**src/rtl/ifetch_unit.sv**
```systemverilog
// Instruction fetch stage: req/ack fetch from instruction memory into the IF/ID register,
// with a one-entry skid buffer for decode back-pressure and redirect (flush) handling.
module ifetch_unit #(
  parameter int                DATA_W  = 32,
  parameter logic [DATA_W-1:0] PC_BASE = 32'h0000_3000,
  parameter logic [DATA_W-1:0] NOP     = 32'h0000_0000
) (
  input  logic              clk,
  input  logic              rst,
  input  logic [DATA_W-1:0] pc,
  output logic              stallF,
  input  logic              flush,
  input  logic              stall_d,
  output logic              imem_req,
  output logic [DATA_W-1:0] imem_addr,
  input  logic [DATA_W-1:0] imem_rdata,
  input  logic              imem_ack,
  output logic [DATA_W-1:0] if_instr,
  output logic [DATA_W-1:0] if_pc,
  output logic              if_valid
);

  typedef enum logic [1:0] {IDLE, REQ, DROP, HOLD} state_t;

  state_t            state_reg, state_next;
  logic [DATA_W-1:0] if_instr_reg, if_instr_next;
  logic [DATA_W-1:0] if_pc_reg, if_pc_next;
  logic              if_valid_reg, if_valid_next;
  logic [DATA_W-1:0] skid_instr_reg, skid_instr_next;
  logic [DATA_W-1:0] skid_pc_reg, skid_pc_next;
  logic [DATA_W-1:0] addr_q_reg;

  logic              load;
  logic [DATA_W-1:0] load_instr, load_pc;

  always_ff @(posedge clk or posedge rst) begin
    if (rst) begin
      state_reg      <= IDLE;
      if_instr_reg   <= NOP;
      if_pc_reg      <= PC_BASE;
      if_valid_reg   <= 1'b0;
      skid_instr_reg <= NOP;
      skid_pc_reg    <= PC_BASE;
      addr_q_reg     <= PC_BASE;
    end else begin
      state_reg      <= state_next;
      if_instr_reg   <= if_instr_next;
      if_pc_reg      <= if_pc_next;
      if_valid_reg   <= if_valid_next;
      skid_instr_reg <= skid_instr_next;
      skid_pc_reg    <= skid_pc_next;
      if (state_reg == REQ) begin
        addr_q_reg <= pc;
      end
    end
  end

  always_comb begin
    state_next      = state_reg;
    skid_instr_next = skid_instr_reg;
    skid_pc_next    = skid_pc_reg;
    load            = 1'b0;
    load_instr      = imem_rdata;
    load_pc         = pc;

    case (state_reg)
      IDLE: state_next = REQ;
      REQ: begin
        if (flush) begin
          // A flush coinciding with ack simply discards the response.
          if (!imem_ack) begin
            state_next = DROP;
          end
        end else if (imem_ack) begin
          if (!if_valid_reg || !stall_d) begin
            load = 1'b1;
          end else begin
            skid_instr_next = imem_rdata;
            skid_pc_next    = pc;
            state_next      = HOLD;
          end
        end
      end
      DROP: begin
        if (!flush && imem_ack) begin
          state_next = REQ;
        end
      end
      HOLD: begin
        if (flush) begin
          skid_instr_next = NOP;
          skid_pc_next    = PC_BASE;
          state_next      = REQ;
        end else if (!stall_d) begin
          load       = 1'b1;
          load_instr = skid_instr_reg;
          load_pc    = skid_pc_reg;
          state_next = REQ;
        end
      end
      default: state_next = IDLE;
    endcase
  end

  // IF/ID register: flush beats a new load, which beats a decode stall; otherwise a bubble.
  always_comb begin
    if_instr_next = if_instr_reg;
    if_pc_next    = if_pc_reg;
    if_valid_next = 1'b0;
    if (flush) begin
      if_instr_next = NOP;
    end else if (load) begin
      if_instr_next = load_instr;
      if_pc_next    = load_pc;
      if_valid_next = 1'b1;
    end else if (stall_d && if_valid_reg) begin
      if_valid_next = 1'b1;
    end
  end

  // The in-flight address is frozen while a dropped request is still outstanding.
  assign imem_req  = !rst && ((state_reg == REQ) || (state_reg == DROP));
  assign imem_addr = (state_reg == DROP) ? addr_q_reg : pc;
  assign stallF    = rst ? 1'b1 :
                     flush ? 1'b0 :
                     ((state_reg == REQ) && imem_ack) ? 1'b0 : 1'b1;

  assign if_instr = if_instr_reg;
  assign if_pc    = if_pc_reg;
  assign if_valid = if_valid_reg;

endmodule

```
**config.mk**
```make
export PLATFORM = asap7
export DESIGN_NAME = ifetch_unit
export DESIGN_NICKNAME = d
export VERILOG_FILES = /design/src/rtl/ifetch_unit.sv
export SDC_FILE = /design/constraint.sdc
export NUM_CORES = 1
export LEC_CHECK = 0
export ABC_AREA = 1
export BUFFER_PORTS_ARGS = -buffer_cell BUFx3_ASAP7_75t_R
export CORE_UTILIZATION = 47
export CORNER = BC
export DETAILED_ROUTE_END_ITERATION = 12
export PLACE_DENSITY = 0.76
export SLEW_MARGIN = 20
export SYNTH_ARGS = -nofsm -noshare
export SYNTH_HDL_FRONTEND = slang
export SYNTH_SLANG_ARGS = --single-unit
```
**constraint.sdc**
```tcl
# times in ps, capacitances in fF
create_clock -name clk -period 618 [get_ports clk]
set_input_delay 30.9 -clock clk [delete_from_list [all_inputs] [get_ports clk]]
set_output_delay 30.9 -clock clk [all_outputs]
set_load 1 [all_outputs]
```
**asap7_excerpts/config.mk**
```make
# From asap7/config.mk (excerpt)
# The design's config.mk overrides what is set with ?=.
export DONT_USE_CELLS          = *x1p*_ASAP7* *xp*_ASAP7*
export DONT_USE_CELLS          += SDF* ICG*
export IO_PLACER_H             ?= M4
export IO_PLACER_V             ?= M5
export MIN_ROUTING_LAYER       ?= M2
export MIN_CLK_ROUTING_LAYER   ?= M4
export MAX_ROUTING_LAYER       ?= M7
```
**asap7_excerpts/tech.lef**
```lef
# From asap7/lef/asap7_tech_1x_201209.lef (excerpt)
LAYER M1
  TYPE ROUTING ;
  DIRECTION VERTICAL ;
  PITCH 0.036 ;
  WIDTH 0.018 ;
END M1
LAYER M2
  TYPE ROUTING ;
  DIRECTION HORIZONTAL ;
  WIDTH 0.018 ;
  PITCH 0.045 0.036 ;
END M2
LAYER M3
  TYPE ROUTING ;
  DIRECTION VERTICAL ;
  PITCH 0.036 ;
  WIDTH 0.018 ;
END M3
LAYER M4
  TYPE ROUTING ;
  DIRECTION HORIZONTAL ;
  PITCH 0.048 ;
  WIDTH 0.024 ;
END M4
LAYER M5
  TYPE ROUTING ;
  DIRECTION VERTICAL ;
  PITCH 0.048 ;
  WIDTH 0.024 ;
END M5
LAYER M6
  TYPE ROUTING ;
  DIRECTION HORIZONTAL ;
  PITCH 0.064 ;
  WIDTH 0.032 ;
END M6
LAYER M7
  TYPE ROUTING ;
  DIRECTION VERTICAL ;
  PITCH 0.064 ;
  WIDTH 0.032 ;
  TYPE ROUTING ;
  DIRECTION VERTICAL ;
END M7
# From asap7/lef/asap7sc7p5t_28_R_1x_220121a.lef (excerpt)
SITE asap7sc7p5t
  CLASS CORE ;
  SIZE 0.054 BY 0.270 ;
END asap7sc7p5t
```
**asap7_excerpts/setRC.tcl**
```tcl
# From asap7/setRC.tcl (excerpt)
# kohm/um and fF/um, for estimates until the routed wires are extracted.
set_layer_rc -layer M2 -resistance 4.62311E-02 -capacitance 1.84542E-01
set_layer_rc -layer M3 -resistance 3.63251E-02 -capacitance 1.53955E-01
set_layer_rc -layer M4 -resistance 2.03083E-02 -capacitance 1.89434E-01
set_layer_rc -layer M5 -resistance 1.93005E-02 -capacitance 1.71593E-01
set_layer_rc -layer M6 -resistance 1.18619E-02 -capacitance 1.76146E-01
set_layer_rc -layer M7 -resistance 1.25311E-02 -capacitance 1.47030E-01
set_wire_rc -signal -resistance 3.23151E-02 -capacitance 1.73323E-01
set_wire_rc -clock -resistance 5.13971E-02 -capacitance 1.44549E-01
```
**asap7_excerpts/cells.lib**
```liberty
/* An excerpt, not the whole library; the values are those that the flow read. Cells: for some kinds
   of gate, the type with the most total area after synthesis of run 1. It also covers part of the
   worst setup path after synthesis of run 1. Some of that path's arcs have their delay table, with
   only the index points near the path's slews and loads. Of an arc's conditions, only those that
   set its delay on the path are kept. The other tables are samples, cut to their first index
   points. Units and nominal conditions, the same in each file, are given once. Everything else is
   left out. */
/* asap7/lib/NLDM/asap7sc7p5t_AO_RVT_FF_nldm_211120.lib.gz */
library (asap7sc7p5t_AO_RVT_FF_nldm_211120) {
  delay_model : table_lookup;
  capacitive_load_unit (1,ff);
  leakage_power_unit : "1pW";
  time_unit : "1ps";
  voltage_unit : "1V";
  nom_temperature : 0;
  nom_voltage : 0.77;
  operating_conditions (PVT_0P77V_0C) {
    process : 1;
    temperature : 0;
    voltage : 0.77;
  }
  cell (AO21x1_ASAP7_75t_R) {
    area : 0.08748;
    leakage_power () {
      value : 82.0151;
    }
    pin (Y) {
      direction : output;
      function : "(A1 * A2) + (B)";
      max_capacitance : 46.08;
    }
    pin (A1) {
      direction : input;
      capacitance : 0.620008;
      rise_capacitance : 0.620008;
      fall_capacitance : 0.611597;
    }
    pin (A2) {
      direction : input;
      capacitance : 0.634173;
      rise_capacitance : 0.634173;
      fall_capacitance : 0.634001;
    }
    pin (B) {
      direction : input;
      capacitance : 0.634463;
      rise_capacitance : 0.626818;
      fall_capacitance : 0.634463;
    }
  }
}
/* asap7/lib/NLDM/asap7sc7p5t_INVBUF_RVT_FF_nldm_220122.lib.gz */
library (asap7sc7p5t_INVBUF_RVT_FF_nldm_211120) {
  lu_table_template (delay_template_7x7_x1) {
    variable_1 : input_net_transition;
    variable_2 : total_output_net_capacitance;
  }
  cell (INVx1_ASAP7_75t_R) {
    area : 0.04374;
    pin (Y) {
      direction : output;
      function : "!A";
      max_capacitance : 46.08;
      timing () {
        related_pin : "A";
        timing_sense : negative_unate;
        timing_type : combinational;
        cell_rise (delay_template_7x7_x1) {
          index_1 ("5, 10, 20");
          index_2 ("23.04, 46.08");
          values ( \
            "63.8098, 124.057", \
            "65.3812, 125.717", \
            "68.7532, 129.057" \
          );
        }
      }
    }
    pin (A) {
      direction : input;
      capacitance : 0.683716;
      rise_capacitance : 0.683678;
      fall_capacitance : 0.683716;
    }
  }
}
/* asap7/lib/NLDM/asap7sc7p5t_OA_RVT_FF_nldm_211120.lib.gz */
library (asap7sc7p5t_OA_RVT_FF_nldm_211120) {
  lu_table_template (delay_template_7x7_x1) {
    variable_1 : input_net_transition;
    variable_2 : total_output_net_capacitance;
  }
  power_lut_template (power_template_7x7_x1) {
    variable_1 : input_transition_time;
    variable_2 : total_output_net_capacitance;
  }
  cell (OA21x2_ASAP7_75t_R) {
    area : 0.10206;
    pin (Y) {
      direction : output;
      function : "(A1 * B) + (A2 * B)";
      max_capacitance : 92.16;
      timing () {
        related_pin : "B";
        timing_sense : positive_unate;
        timing_type : combinational;
        when : "(A1 * !A2)";
        cell_rise (delay_template_7x7_x1) {
          index_1 ("160, 320");
          index_2 ("1.44, 2.88");
          values ( \
            "31.0501, 33.8855", \
            "37.5161, 40.666" \
          );
        }
      }
    }
    pin (A1) {
      direction : input;
      capacitance : 0.618357;
      rise_capacitance : 0.61012;
      fall_capacitance : 0.618357;
    }
    pin (A2) {
      direction : input;
      capacitance : 0.64849;
      rise_capacitance : 0.64849;
      fall_capacitance : 0.648421;
    }
    pin (B) {
      direction : input;
      capacitance : 0.636321;
      rise_capacitance : 0.636321;
      fall_capacitance : 0.629252;
    }
  }
  cell (OAI21x1_ASAP7_75t_R) {
    area : 0.11664;
    leakage_power () {
      value : 91.5746;
    }
    pin (Y) {
      direction : output;
      function : "(!A1 * !A2) + (!B)";
      max_capacitance : 46.08;
      internal_power () {
        related_pin : "B";
        when : "(!A1 * A2)";
        rise_power (power_template_7x7_x1) {
          index_1 ("5, 10, 20");
          index_2 ("0.72, 1.44");
          values ( \
            "0.448331, 0.457", \
            "0.437945, 0.443176", \
            "0.438069, 0.442039" \
          );
        }
      }
    }
    pin (A1) {
      direction : input;
      capacitance : 1.23921;
      rise_capacitance : 1.23921;
      fall_capacitance : 1.22492;
    }
    pin (A2) {
      direction : input;
      capacitance : 1.07892;
      rise_capacitance : 1.07761;
      fall_capacitance : 1.07892;
    }
    pin (B) {
      direction : input;
      capacitance : 1.37889;
      rise_capacitance : 1.37827;
      fall_capacitance : 1.37889;
    }
  }
}
/* asap7/lib/NLDM/asap7sc7p5t_SIMPLE_RVT_FF_nldm_211120.lib.gz */
library (asap7sc7p5t_SIMPLE_RVT_FF_nldm_250407) {
  cell (NOR2x1_ASAP7_75t_R) {
    area : 0.08748;
    cell_leakage_power : 45.8729;
    leakage_power () {
      value : 45.8729;
    }
    pin (Y) {
      direction : output;
      function : "(!A * !B)";
      max_capacitance : 46.08;
    }
    pin (A) {
      direction : input;
      capacitance : 1.08944;
      rise_capacitance : 1.05275;
      fall_capacitance : 1.08944;
    }
    pin (B) {
      direction : input;
      capacitance : 1.10419;
      rise_capacitance : 1.10419;
      fall_capacitance : 1.10223;
    }
  }
}
/* asap7/lib/NLDM/asap7sc7p5t_SEQ_RVT_FF_nldm_220123.lib */
library (asap7sc7p5t_SEQ_RVT_FF_nldm_220123) {
  power_lut_template (passive_power_template_7x1) {
    variable_1 : input_transition_time;
  }
  cell (DFFASRHQNx1_ASAP7_75t_R) {
    area : 0.37908;
    leakage_power () {
      value : 190.671;
    }
    pin (QN) {
      direction : output;
      function : "IQN";
      max_capacitance : 46.08;
    }
    pin (CLK) {
      direction : input;
      capacitance : 0.503152;
      rise_capacitance : 0.503152;
      fall_capacitance : 0.502958;
      internal_power () {
        when : "(!D * !RESETN * !SETN * !QN)";
        rise_power (passive_power_template_7x1) {
          index_1 ("5, 10");
          values ( \
            "0.3345, 0.32966" \
          );
        }
      }
    }
    pin (D) {
      direction : input;
      capacitance : 0.623429;
      rise_capacitance : 0.623429;
      fall_capacitance : 0.620511;
    }
    pin (RESETN) {
      direction : input;
      capacitance : 0.802909;
      rise_capacitance : 0.802909;
      fall_capacitance : 0.800303;
    }
    pin (SETN) {
      direction : input;
      capacitance : 1.16446;
      rise_capacitance : 1.16211;
      fall_capacitance : 1.16446;
    }
    ff (IQN,IQNN) {
      clear : "!SETN";
      clocked_on : "CLK";
      next_state : "!D";
      preset : "!RESETN";
    }
  }
}
```
## Word-level counts from Yosys, hierarchy flattened

Index checks and enable logic that the tools add are counted.

- Multiplexer cells: 37
- Bitwise operators: 1
- Reductions and logical operators: 16
- Equality and inequality tests: 12

Operators with widths:

| cell | number |
|---|---|
| 32-bit two-way mux | 15 |
| 32-bit one-hot mux with 2 select lines | 2 |
| 2-bit two-way mux | 7 |
| 3-bit != test (second input constant) | 4 |
| 1-bit two-way mux | 11 |
| 2-bit != test (second input constant) | 5 |
| 5-bit AND reduction | 2 |
| 2-bit one-hot mux with 4 select lines | 1 |
| 2-bit equality test (second input constant) | 2 |
| 1-bit logical AND | 4 |
| 1-bit logical NOT | 4 |
| 2-bit nonzero test | 2 |
| 2-bit by 1-bit equality test with 1-bit output (second input constant) | 1 |
| 2-bit logical NOT | 1 |
| 1-bit logical OR | 2 |
| 1-bit one-hot mux with 2 select lines | 1 |
| 2-bit AND reduction | 1 |
| 1-bit inverter | 1 |

- Input port bits: 69
- Logic and storage cells: 73
- Flip-flop bits (word level): 163
- Output and inout bits: 99

## Longest topological paths before layout

Gate-level depths: netlist of run 1.

- Depth in word-level cells: 8
- Mapped depth: 10
- Depth with buffers taken out: 7

## Worst setup path after synthesis of run 1

OpenSTA, ideal clock, no wires.

- Path kind: input to output
- Start: input port rst
- End: output port imem_req
- Buffers on the path: 0
- Stages: 2
- Required time: 587.1 ps
- Slack: 149.8 ps
- Arrival: 437.3 ps
- Cell sequence: INVx1 > OA21x2

- Longest elaborated chain between the ends: 2

RTL lines:

| element | line | source |
|---|---|---|
| start, declared | 9 | `input logic rst,` |
| 1-bit logical NOT | 122 | `assign imem_req = !rst && ((state_reg == REQ) \|\| (state_reg == DROP));` |
| 1-bit logical AND | 122 |  |
| end, declared | 14 | `output logic imem_req,` |

No other way between the ends.

## Final worst setup path of run 1

- Start: register state_reg[1]
- End: register skid_pc_reg[28]

- Longest elaborated chain between the ends: 3
- Elaborated cells on any way between the ends: 9
- Classes of those cells: 6 x eq/ne; 1 x mux; 2 x reduce/logical

RTL lines:

| element | line | source |
|---|---|---|
| start, declared | 25 | `state_t state_reg, state_next;` |
| start signal, assigned | 46 | `state_reg <= state_next;` |
| 2-bit by 1-bit equality test with 1-bit output / 2-bit equality test (equally long branches) | 66 | `case (state_reg)` |
| 2-bit != test (no source line) / 2-bit nonzero test (equally long branches) | - |  |
| 5-bit AND reduction (no source line) | - |  |
| end signal, assigned | 51 | `skid_pc_reg <= skid_pc_next;` |
| end, declared | 30 | `logic [DATA_W-1:0] skid_pc_reg, skid_pc_next;` |

Several ways; a longest one is shown, not always the timed one.
A chain may end at the register's enable or synchronous reset.

## Cells and area after synthesis of run 1, for the excerpt's cell types

Cells by type:

| cell type | number | total area (um^2) |
|---|---|---|
| DFFASRHQNx1 | 163 | 61.790 |
| OAI21x1 | 171 | 19.945 |
| NOR2x1 | 169 | 14.784 |
| AO21x1 | 130 | 11.372 |
| INVx1 | 137 | 5.992 |
| OA21x2 | 4 | 0.408 |
| other types (12) | 273 | 24.801 |
| total | 1047 | 139.093 |

## Worst setup path after synthesis of run 1, arc by arc

OpenSTA, ideal clock, no wires.

- Path kind: input to output
- Arrival at the input port: 30.9 ps

Arcs:

| cell type | arc | transitions | slew at the input (ps) | output load (fF) | cell delay (ps) | output arrival (ps) |
|---|---|---|---|---|---|---|
| INVx1 | A to Y | fall to rise | 0.0 | 133.67 | 351.1 | 382.0 |
| OA21x2 | B to Y | rise to rise | 790.9 | 1.00 | 55.3 | 437.3 |

- Arrival: 437.3 ps
- Required time: 587.1 ps
- Slack: 149.8 ps

==> flow_summary_export.csv, run 1 <==
group,metric,value,unit
outcome,status,"completed",
global_routing,grt_pass1_wl,4.72,mm
detailed_routing,drc,0,
clock_tree,cts-resized-gates,0,
clock_tree,ctsHoldBuffers,130,
floorplanning,initial_utilization,47.6,%
finish,n_fill_cell,1586,
floorplanning,die_area,369,um^2
global_routing,overflow,0,
clock_tree,cts-root-buf,"BUFx4",
worst_setup_path,path_max_fanout,45,
global_routing,grt_max_degree,118,
detailed_routing,drt-total-wl,2.92,mm
worst_setup_path,critPathKind,"register to register",
detailed_routing,wl_m3,1.54,mm
clock_tree,cts_made_buffers,17,
worst_setup_path,ff2ff_setup_slack,191,ps
worst_setup_path,end_kind,"register",
sta,max_slew_margin,25.4,%
power,power_density,13000,nW/um^2
synth,seq_area_frac_synth,44.4,%
sta,clock_skew,3.50,ps
finish,nets,1529,
finish,n_antenna_cell,0,
detailed_routing,firstDrtPassIters,4,
detailed_routing,drtAntennaViolNets,0,
sta,period_minus_slack,427,ps
floorplanning,rows,63,
detailed_routing,viasPerCell,6.36,
clock_tree,cts_setup_buffers,0,
sta,rsz0062_at_grt,"false",
sta,worst_pin_slew,239,ps
worst_setup_path,worst_ep_required_time,665,ps
placed_design,dp_slack,197,ps
placed_design,io_buffers,167,
floorplanning,ioPinCount,168,
detailed_routing,drt_iter0_drc,234,
finish,final_common_cell,"BUFx3",
sta,fmax,2340,MHz
synth,yosys.area.top_type,"DFFASRHQNx1",
power,p_leak,81.4,nW
clock_tree,clkLatencyLatePin,62,ps
sta,period_share,69.2,%
clock_tree,clock_path_buffers,2,
floorplanning,chipWidth,19.2,um
job,maxCapViolCount,0,
power,ir_worst_vdd,5.31,mV
global_routing,grt_use_total,9.83,%
worst_setup_path,r2r_cells,8,
finish,drive_gt1_share,26.1,%
worst_setup_path,reg2reg_to,"skid_pc_reg[28]",
floorplanning,coreArea,292,um^2
worst_setup_path,r2r_start,"state_reg[1]",
synth,synth.cell_area,139,um^2
floorplanning,die_y,19.2,um
synth,synth_fa_ha_area_share,0,%
min_path,holdPathEnd,"skid_pc_reg[13]",
global_routing,grt_pass1_vias,9768,
synth,synth_compound_area_share,23.4,%
placed_design,place_inst,1436,
synth,synth_area_leaders,"DFFASRHQNx1 (44%), OAI21x1 (14%), NOR2x1 (11%)",
sta,setup-tns-final,0,ps
synth,synthXorXnorAreaFrac,0,%
sta,whs,2.85,ps
sta,hold_viol,0,
detailed_routing,wl_m2,1.03,mm
synth,ys_seq_elements,163,
min_path,hp-class,"input port to register",
synth,synth-simple-area-share,23.7,%
finish,syn2layout_area_growth,26.6,%
clock_tree,clk_pin_slew,14,ps
min_path,hold_start,"imem_ack",
clock_tree,clock-sinks,163,
detailed_routing,wl_m4,231,um
finish,fin_cells,1599,
synth,netlist_instances,1047,
placed_design,post-dp-hpwl,1.83,mm
synth,yosys_warnings,1,
synth,synth_top_area_share,44.4,%
worst_setup_path,arrival,474,ps
detailed_routing,num_vias,10200,
worst_setup_path,crit_start,"state_reg[1]",
clock_tree,cts_tree,"built",
sta,setup_viol,0,
finish,seq_area,61.8,um^2
synth,synthDistinctLibCells,18,
power,power,0.00229,W
finish,mostFrequentLayoutCells,"BUFx3 (172), OAI21x1 (171), NOR2x1 (168)",
synth,synth.avg_cell_area,0.133,um^2
finish,multi_input_area,65.6,um^2
worst_setup_path,cp-start-kind,"register",
synth,synth_comb_area_leader,"simple AND/OR/NAND/NOR gates",
placed_design,place.gp.congestion,0.543,
detailed_routing,wl_per_cell,1.83,um
sta,setup_ws,191,ps
clock_tree,h-tree-depth,4,
sta,maxSlewViolCount,0,
min_path,min_path_cells,4,
==> cells in the mapped netlist (all sizes together) <==
| master | number |
|---|---|
| AND2 | 33 |
| AND4 | 1 |
| AO21 | 130 |
| AOI21 | 7 |
| BUF | 74 |
| DFFASRHQN | 163 |
| INV | 140 |
| NAND2 | 131 |
| NAND3 | 21 |
| NOR2 | 171 |
| OA21 | 4 |
| OAI21 | 171 |
| TIEHI | 1 |
==> critical path, stage by stage, from the launching register on <==
cell and delay [ps]:
DFFASRHQNx1 62, INVx2 18, NOR2x2 43, NAND2x1 32, NAND2x2 46, NOR2x1 35
INVx2 79, BUFx3 52, OAI21x1 14
==> cell type report <==
cell class,count,share of cell area (%)
well taps,126,2.09
repair buffers,306,14.2
clock inverters,14,1.75
flip-flops and latches,163,35.1
inverters,140,3.53
multi-input cells,669,37.3
tie cells,163,4.05
clock buffers,18,2.04
==> where the power goes <==
group          leakage, nW  total, W  switching, W  internal, W
logic                 58.5   0.00119      0.000719     0.000470
registers             18.1  0.000734      0.000131     0.000603
clock network         4.74  0.000370      0.000185     0.000184
total                 81.4   0.00229       0.00104      0.00126
==> stage by stage <==
step	cell area [um^2]	utilization [%]
6_report	176	60.3
5_1_grt	176	60.3
4_1_cts	176	60.3
3_5_place_dp	160	54.7
3_3_place_gp	160	54.7
2_1_floorplan	146	-
==> kinds of logic (layout without fill, tap and decap cells) <==
logic type	count (synthesis)	in the layout
simple gates	357	357
flops	163	163
other cells	1	163
compound gates	312	312
buf+inv	214	478
==> worst max-delay path by stage <==
| stage | end | cells after the start | slack [ps] |
|---|---|---|---|
| 4_1_cts | skid_pc_reg[28] | 8 | 194 |
| 3_5_place_dp | skid_pc_reg[1] | 8 | 197 |
| 5_1_grt | skid_pc_reg[28] | 8 | 170 |
| 3_3_place_gp | skid_pc_reg[28] | 8 | 200 |
| 2_1_floorplan | imem_req | 2 | 150 |
| 6_report | skid_pc_reg[28] | 8 | 191 |
==> per-layer routing <==
layer | part of all wire (%) | global-route usage, %
M2 | 35 | 21.4
M6 | 0 | 0
M5 | 4.0 | 2.85
M7 | 0 | 0
M3 | 53 | 21.4
M4 | 7.9 | 2.23
Power figures use the tool's default switching activity.
==> inputs of run 2 (changes only) <==
- clock period: 618 -> 431 ps (I/O delays scaled with it)
==> flow_summary_export.csv, run 2 (synthesis results as in run 1) <==
group,metric,value,unit
outcome,status,"completed",
placed_design,place.gp.congestion,0.537,
worst_setup_path,path_delay_family,"simple AND/OR/NAND/NOR gates",
sta,rsz0062_at_grt,"false",
sta,setup_ws,83.5,ps
power,ir_worst_vdd,9.86,mV
sta,max_slew_margin,37.6,%
clock_tree,cts_tree,"built",
detailed_routing,wl_m2,1.09,mm
worst_setup_path,cp-start-kind,"register",
detailed_routing,drtAntennaViolNets,0,
worst_setup_path,end_kind,"register",
sta,fmax,2880,MHz
worst_setup_path,worst_ep_required_time,478,ps
finish,final_common_cell,"BUFx2",
global_routing,grt_use_total,10.1,%
worst_setup_path,max_stage_delay,62,ps
global_routing,grt_max_degree,98,
detailed_routing,viasPerCell,6.28,
sta,hold_viol,0,
sta,setup_viol,0,
detailed_routing,wl_m4,244,um
clock_tree,cts_made_buffers,17,
floorplanning,coreArea,292,um^2
sta,worst_pin_slew,200,ps
placed_design,io_buffers,167,
finish,n_antenna_cell,0,
worst_setup_path,arrival,394,ps
finish,mostFrequentLayoutCells,"BUFx2 (225), BUFx3 (172), OAI21x1 (171)",
clock_tree,clkLatencyLatePin,65,ps
detailed_routing,drt_iter0_drc,212,
finish,fin_util,62.7,%
floorplanning,die_y,19.2,um
floorplanning,rows,63,
finish,n_fill_cell,1533,
finish,seq_area,61.8,um^2
job,maxCapViolCount,0,
detailed_routing,wl_m3,1.54,mm
global_routing,grt_pass1_vias,10100,
detailed_routing,wl_per_cell,1.76,um
sta,setup-tns-final,0,ps
placed_design,dp_slack,100,ps
detailed_routing,drt-total-wl,2.98,mm
worst_setup_path,critPathKind,"register to register",
placed_design,post-dp-hpwl,1.84,mm
floorplanning,initial_utilization,47.6,%
clock_tree,cts-resized-gates,0,
sta,period_minus_slack,348,ps
floorplanning,chipWidth,19.2,um
power,p_leak,86.6,nW
worst_setup_path,path_max_fanout,62,
clock_tree,clock_path_buffers,2,
power,power,0.00341,W
worst_setup_path,crit_top_cell,"INVx2",
power,power_density,18600,nW/um^2
finish,syn2layout_area_growth,31.6,%
global_routing,grt_pass1_wl,4.88,mm
worst_setup_path,critPathSlowestCell,"DFFASRHQNx1",
sta,clock_skew,4.57,ps
sta,maxSlewViolCount,0,
floorplanning,die_area,369,um^2
finish,drive_gt1_share,30.7,%
detailed_routing,num_vias,10700,
finish,multi_input_area,65.6,um^2
worst_setup_path,crit_chain,"INVx2 -> NOR2x2 -> NAND2x1 -> NAND2x2 -> NOR2x1 -> INVx2 -> BUFx6f -> OAI21x1",
min_path,hp-class,"input port to register",
sta,whs,1.24,ps
finish,nets,1627,
worst_setup_path,path_buf_inv,3,
sta,period_share,80.6,%
clock_tree,cts-root-buf,"BUFx4",
detailed_routing,firstDrtPassIters,4,
clock_tree,clock-sinks,163,
floorplanning,ioPinCount,168,
clock_tree,cts_setup_buffers,0,
clock_tree,h-tree-depth,4,
clock_tree,clk_pin_slew,13,ps
global_routing,overflow,0,
clock_tree,ctsHoldBuffers,222,
detailed_routing,drc,0,
[run 2: worst paths after layout]
kind | startpoint | slack (ps) | to | cells after the start
worst max-delay path | state_reg[1] | 83 | skid_pc_reg[7] | 8
worst min-delay path | pc[7] | 1 | addr_q_reg[7] | 4
worst max register to register | state_reg[1] | 83 | skid_pc_reg[7] | 8
worst min register to register | if_instr[14] | 39 | if_instr[14] | 1
max in group asynchronous | rst | 291 | addr_q_reg[13] | 5
min in group asynchronous | rst | 7 | skid_instr_reg[9] | 4
[run 2: report_power, final]
group | total, W | leakage [nW] | switching, W | internal (W)
Clock | 0.000536 | 4.84 | 0.000252 | 0.000284
Combinational | 0.00182 | 63.6 | 0.00107 | 0.000752
Sequential | 0.00105 | 18.1 | 0.000189 | 0.000865
Total | 0.00341 | 86.6 | 0.00151 | 0.00190
[run 2: tightest hold or removal path, cell delays in order]
cell and delay, ps:
BUFx2 11, BUFx3 14, BUFx2 15, AO21x1 15
[run 2: routing by layer]
metal / part of all wire [%] / vias to the layer above / global-route usage (%)
M3: 52 / 574 / 21.6
M4: 8.2 / 125 / 2.45
M2: 37 / 5832 / 22.7
M6: 0 / 0 / 0
M1: - / 4131 / -
M5: 3.5 / 0 / 2.58
M7: 0 / - / 0
[run 2: per-stage QoR]
| stage | std cells | instance area [um^2] |
|---|---|---|
| 3_3_place_gp | 1440 | 160 |
| 4_1_cts | 1694 | 183 |
| 6_report | 1697 | 183 |
| 3_5_place_dp | 1440 | 160 |
| 2_1_floorplan | 1209 | 146 |
| 5_1_grt | 1697 | 183 |
[run 2: cell type report]
| type | count | area share [%] |
|---|---|---|
| Clock buffer | 20 | 2.19 |
| Clock inverter | 12 | 1.16 |
| Inverter | 140 | 3.39 |
| Multi-Input combinational cell | 669 | 35.8 |
| Sequential cell | 163 | 33.8 |
| Tap cell | 126 | 2.01 |
| Tie cell | 163 | 3.90 |
| Timing Repair Buffer | 404 | 17.7 |
==> inputs of run 3 (changes only) <==
- clock period: 431 -> 330 ps (I/O delays scaled with it)
==> flow_summary_export.csv, run 3 (synthesis results as in run 1) <==
group,metric,value,unit
global_routing,busiest_layer,"M3",
detailed_routing,drtAntennaViolNets,0,
placed_design,place.gp.congestion,0.540,
worst_setup_path,crit_start,"state_reg[0]",
power,sw_frac_of_total,44.1,%
placed_design,dp_slack,69.5,ps
power,intPower,0.00251,W
finish,n_antenna_cell,0,
power,ir_worst_vdd,8.94,mV
global_routing,grt_max_degree,98,
finish,syn2layout_area_growth,32.8,%
sta,period_share,94.7,%
sta,hold_viol,0,
floorplanning,die_area,369,um^2
sta,fmax,3200,MHz
global_routing,overflow,0,
job,maxCapViolCount,0,
sta,max_slew_margin,22.8,%
worst_setup_path,crit_end,"imem_addr[26]",
clock_tree,clk_pin_slew,13,ps
clock_tree,h-tree-depth,4,
finish,final_common_cell,"BUFx2",
worst_setup_path,crit_chain,"INVx1 -> NOR2x1 -> INVx2 -> BUFx6f -> NOR2x1 -> AO21x1 -> BUFx3",
finish,mostFrequentLayoutCells,"BUFx2 (244), BUFx3 (179), OAI21x1 (171)",
global_routing,grt_util_m3,22.4,%
detailed_routing,wl_per_cell,1.74,um
clock_tree,cts-root-buf,"BUFx4",
global_routing,grt_pass1_vias,10300,
clock_tree,clock-sinks,163,
worst_setup_path,worst_ep_required_time,314,ps
min_path,hp-class,"input port to register",
worst_setup_path,r2r_start,"state_reg[1]",
floorplanning,ioPinCount,168,
placed_design,post-dp-hpwl,1.86,mm
detailed_routing,drt-total-wl,2.99,mm
floorplanning,rows,63,
worst_setup_path,reg2reg_to,"if_pc[1]",
worst_setup_path,cp-start-kind,"register",
worst_setup_path,path_max_fanout,40,
sta,setup-tns-final,0,ps
global_routing,grt_pass1_wl,4.93,mm
worst_setup_path,path_delay_family,"buffers and inverters",
worst_setup_path,worstSetupPathDepth,7,
floorplanning,die_y,19.2,um
finish,fin_util,63.2,%
sta,setup_ws,17.5,ps
sta,rsz0062_at_grt,"false",
finish,nets,1654,
worst_setup_path,arrival,296,ps
clock_tree,cts_made_buffers,17,
floorplanning,chipWidth,19.2,um
worst_setup_path,end_kind,"output port",
global_routing,gr-usage-m4,2.48,%
worst_setup_path,crit_top_cell,"NOR2x1",
worst_setup_path,critPathKind,"register to output port",
power,seqPwrFrac,30.5,%
power,switching_power,0.00198,W
worst_setup_path,ff2ff_setup_slack,22,ps
worst_setup_path,critPathSlowestCell,"DFFASRHQNx1",
clock_tree,clkLatencyLatePin,66,ps
placed_design,io_buffers,167,
power,clkPwrFrac,14.7,%
clock_tree,clock_path_buffers,2,
detailed_routing,drc,0,
sta,maxSlewViolCount,0,
finish,drive_gt1_share,31.9,%
detailed_routing,firstDrtPassIters,4,
sta,setup_viol,0,
power,power_density,24300,nW/um^2
worst_setup_path,r2r_cells,6,
detailed_routing,num_vias,10800,
worst_setup_path,path_buf_inv,4,
global_routing,grt_use_total,10.2,%
power,p_leak,88.2,nW
power,combPwrFrac,54.8,%
sta,period_minus_slack,312,ps
worst_setup_path,max_stage_delay,61,ps
detailed_routing,drt_iter0_drc,227,
floorplanning,initial_utilization,47.6,%
sta,clock_skew,5.35,ps
clock_tree,cts_setup_buffers,0,
clock_tree,cts_tree,"built",
sta,worst_pin_slew,247,ps
sta,whs,2.59,ps
detailed_routing,viasPerCell,6.25,
floorplanning,coreArea,292,um^2
global_routing,use_m2,22.0,%
outcome,status,"completed",
-- run 3: cell types whose count changed in the layout (fill, tap and decap cells not counted) --
cell          previous run  this run
INVx4                    0         1
BUFx6f                   7         8
INVx3                    3         4
BUFx3                  172       179
BUFx8                    1         0
BUFx12                   2         1
BUFx2                  225       244
BUFx24                   0         1
CKINVDCx6p67             3         1
-- run 3: power groups by stage --
stage	logic (W)	registers [W]	clock network (W)
2_1_floorplan	0.00181	0.00136	0
3_3_place_gp	0.00219	0.00138	0
3_5_place_dp	0.00221	0.00139	0
4_1_cts	0.00244	0.00137	0.000662
5_1_grt	0.00257	0.00139	0.000684
6_report	0.00246	0.00137	0.000658
-- run 3: worst reg2reg max path, stage by stage (launching register included) --
cell	delay (ps)
DFFASRHQNx1	62
NOR2x2	45
NAND2x2	23
AOI21x1	21
BUFx24	28
NOR2x1	99
AO21x1	16
-- run 3: final cells by class --
cell class | count | area (um^2)
Multi-Input combinational cell | 669 | 65.6
Inverter | 140 | 6.21
Fill cell | 1460 | 107
Timing Repair Buffer | 431 | 35.0
Tap cell | 126 | 3.67
Clock buffer | 19 | 3.67
Tie cell | 163 | 7.13
Sequential cell | 163 | 61.8
Clock inverter | 12 | 1.59
-- run 3: through the flow --
step / cell area, um^2 / power (W) / cells
after global placement: 162 / 0.00357 / 1449
after detailed placement: 162 / 0.00359 / 1449
after CTS: 185 / 0.00447 / 1721
after global routing: 185 / 0.00465 / 1723
after floorplan: 146 / 0.00317 / 1209
final: 185 / 0.00449 / 1723
-- run 3: how the worst min path moves through the flow --
| stage | start | to | slack (ps) | depth (start not counted) |
|---|---|---|---|---|
| 4_1_cts | imem_rdata[6] | if_instr[6] | 0.1 | 6 |
| 3_3_place_gp | imem_rdata[31] | skid_instr_reg[31] | 33 | 3 |
| 6_report | pc[7] | skid_pc_reg[7] | 3 | 5 |
| 2_1_floorplan | pc[0] | addr_q_reg[0] | 19 | 1 |
| 3_5_place_dp | imem_rdata[19] | skid_instr_reg[19] | 33 | 3 |
| 5_1_grt | imem_rdata[14] | if_instr[14] | 0.3 | 6 |
-- run 3: repair_timing --
item / in CTS / in global routing
hold endpoints to repair: 204 / 2
hold buffers: 241 / 2
resized for setup: 0 / 0
-- run 3: layer usage --
metal | vias up | wire, um
M6 | 2 | 0
M5 | 2 | 109
M1 | 4184 | -
M2 | 5830 | 1040
M7 | - | 2
M3 | 621 | 1580
M4 | 125 | 262
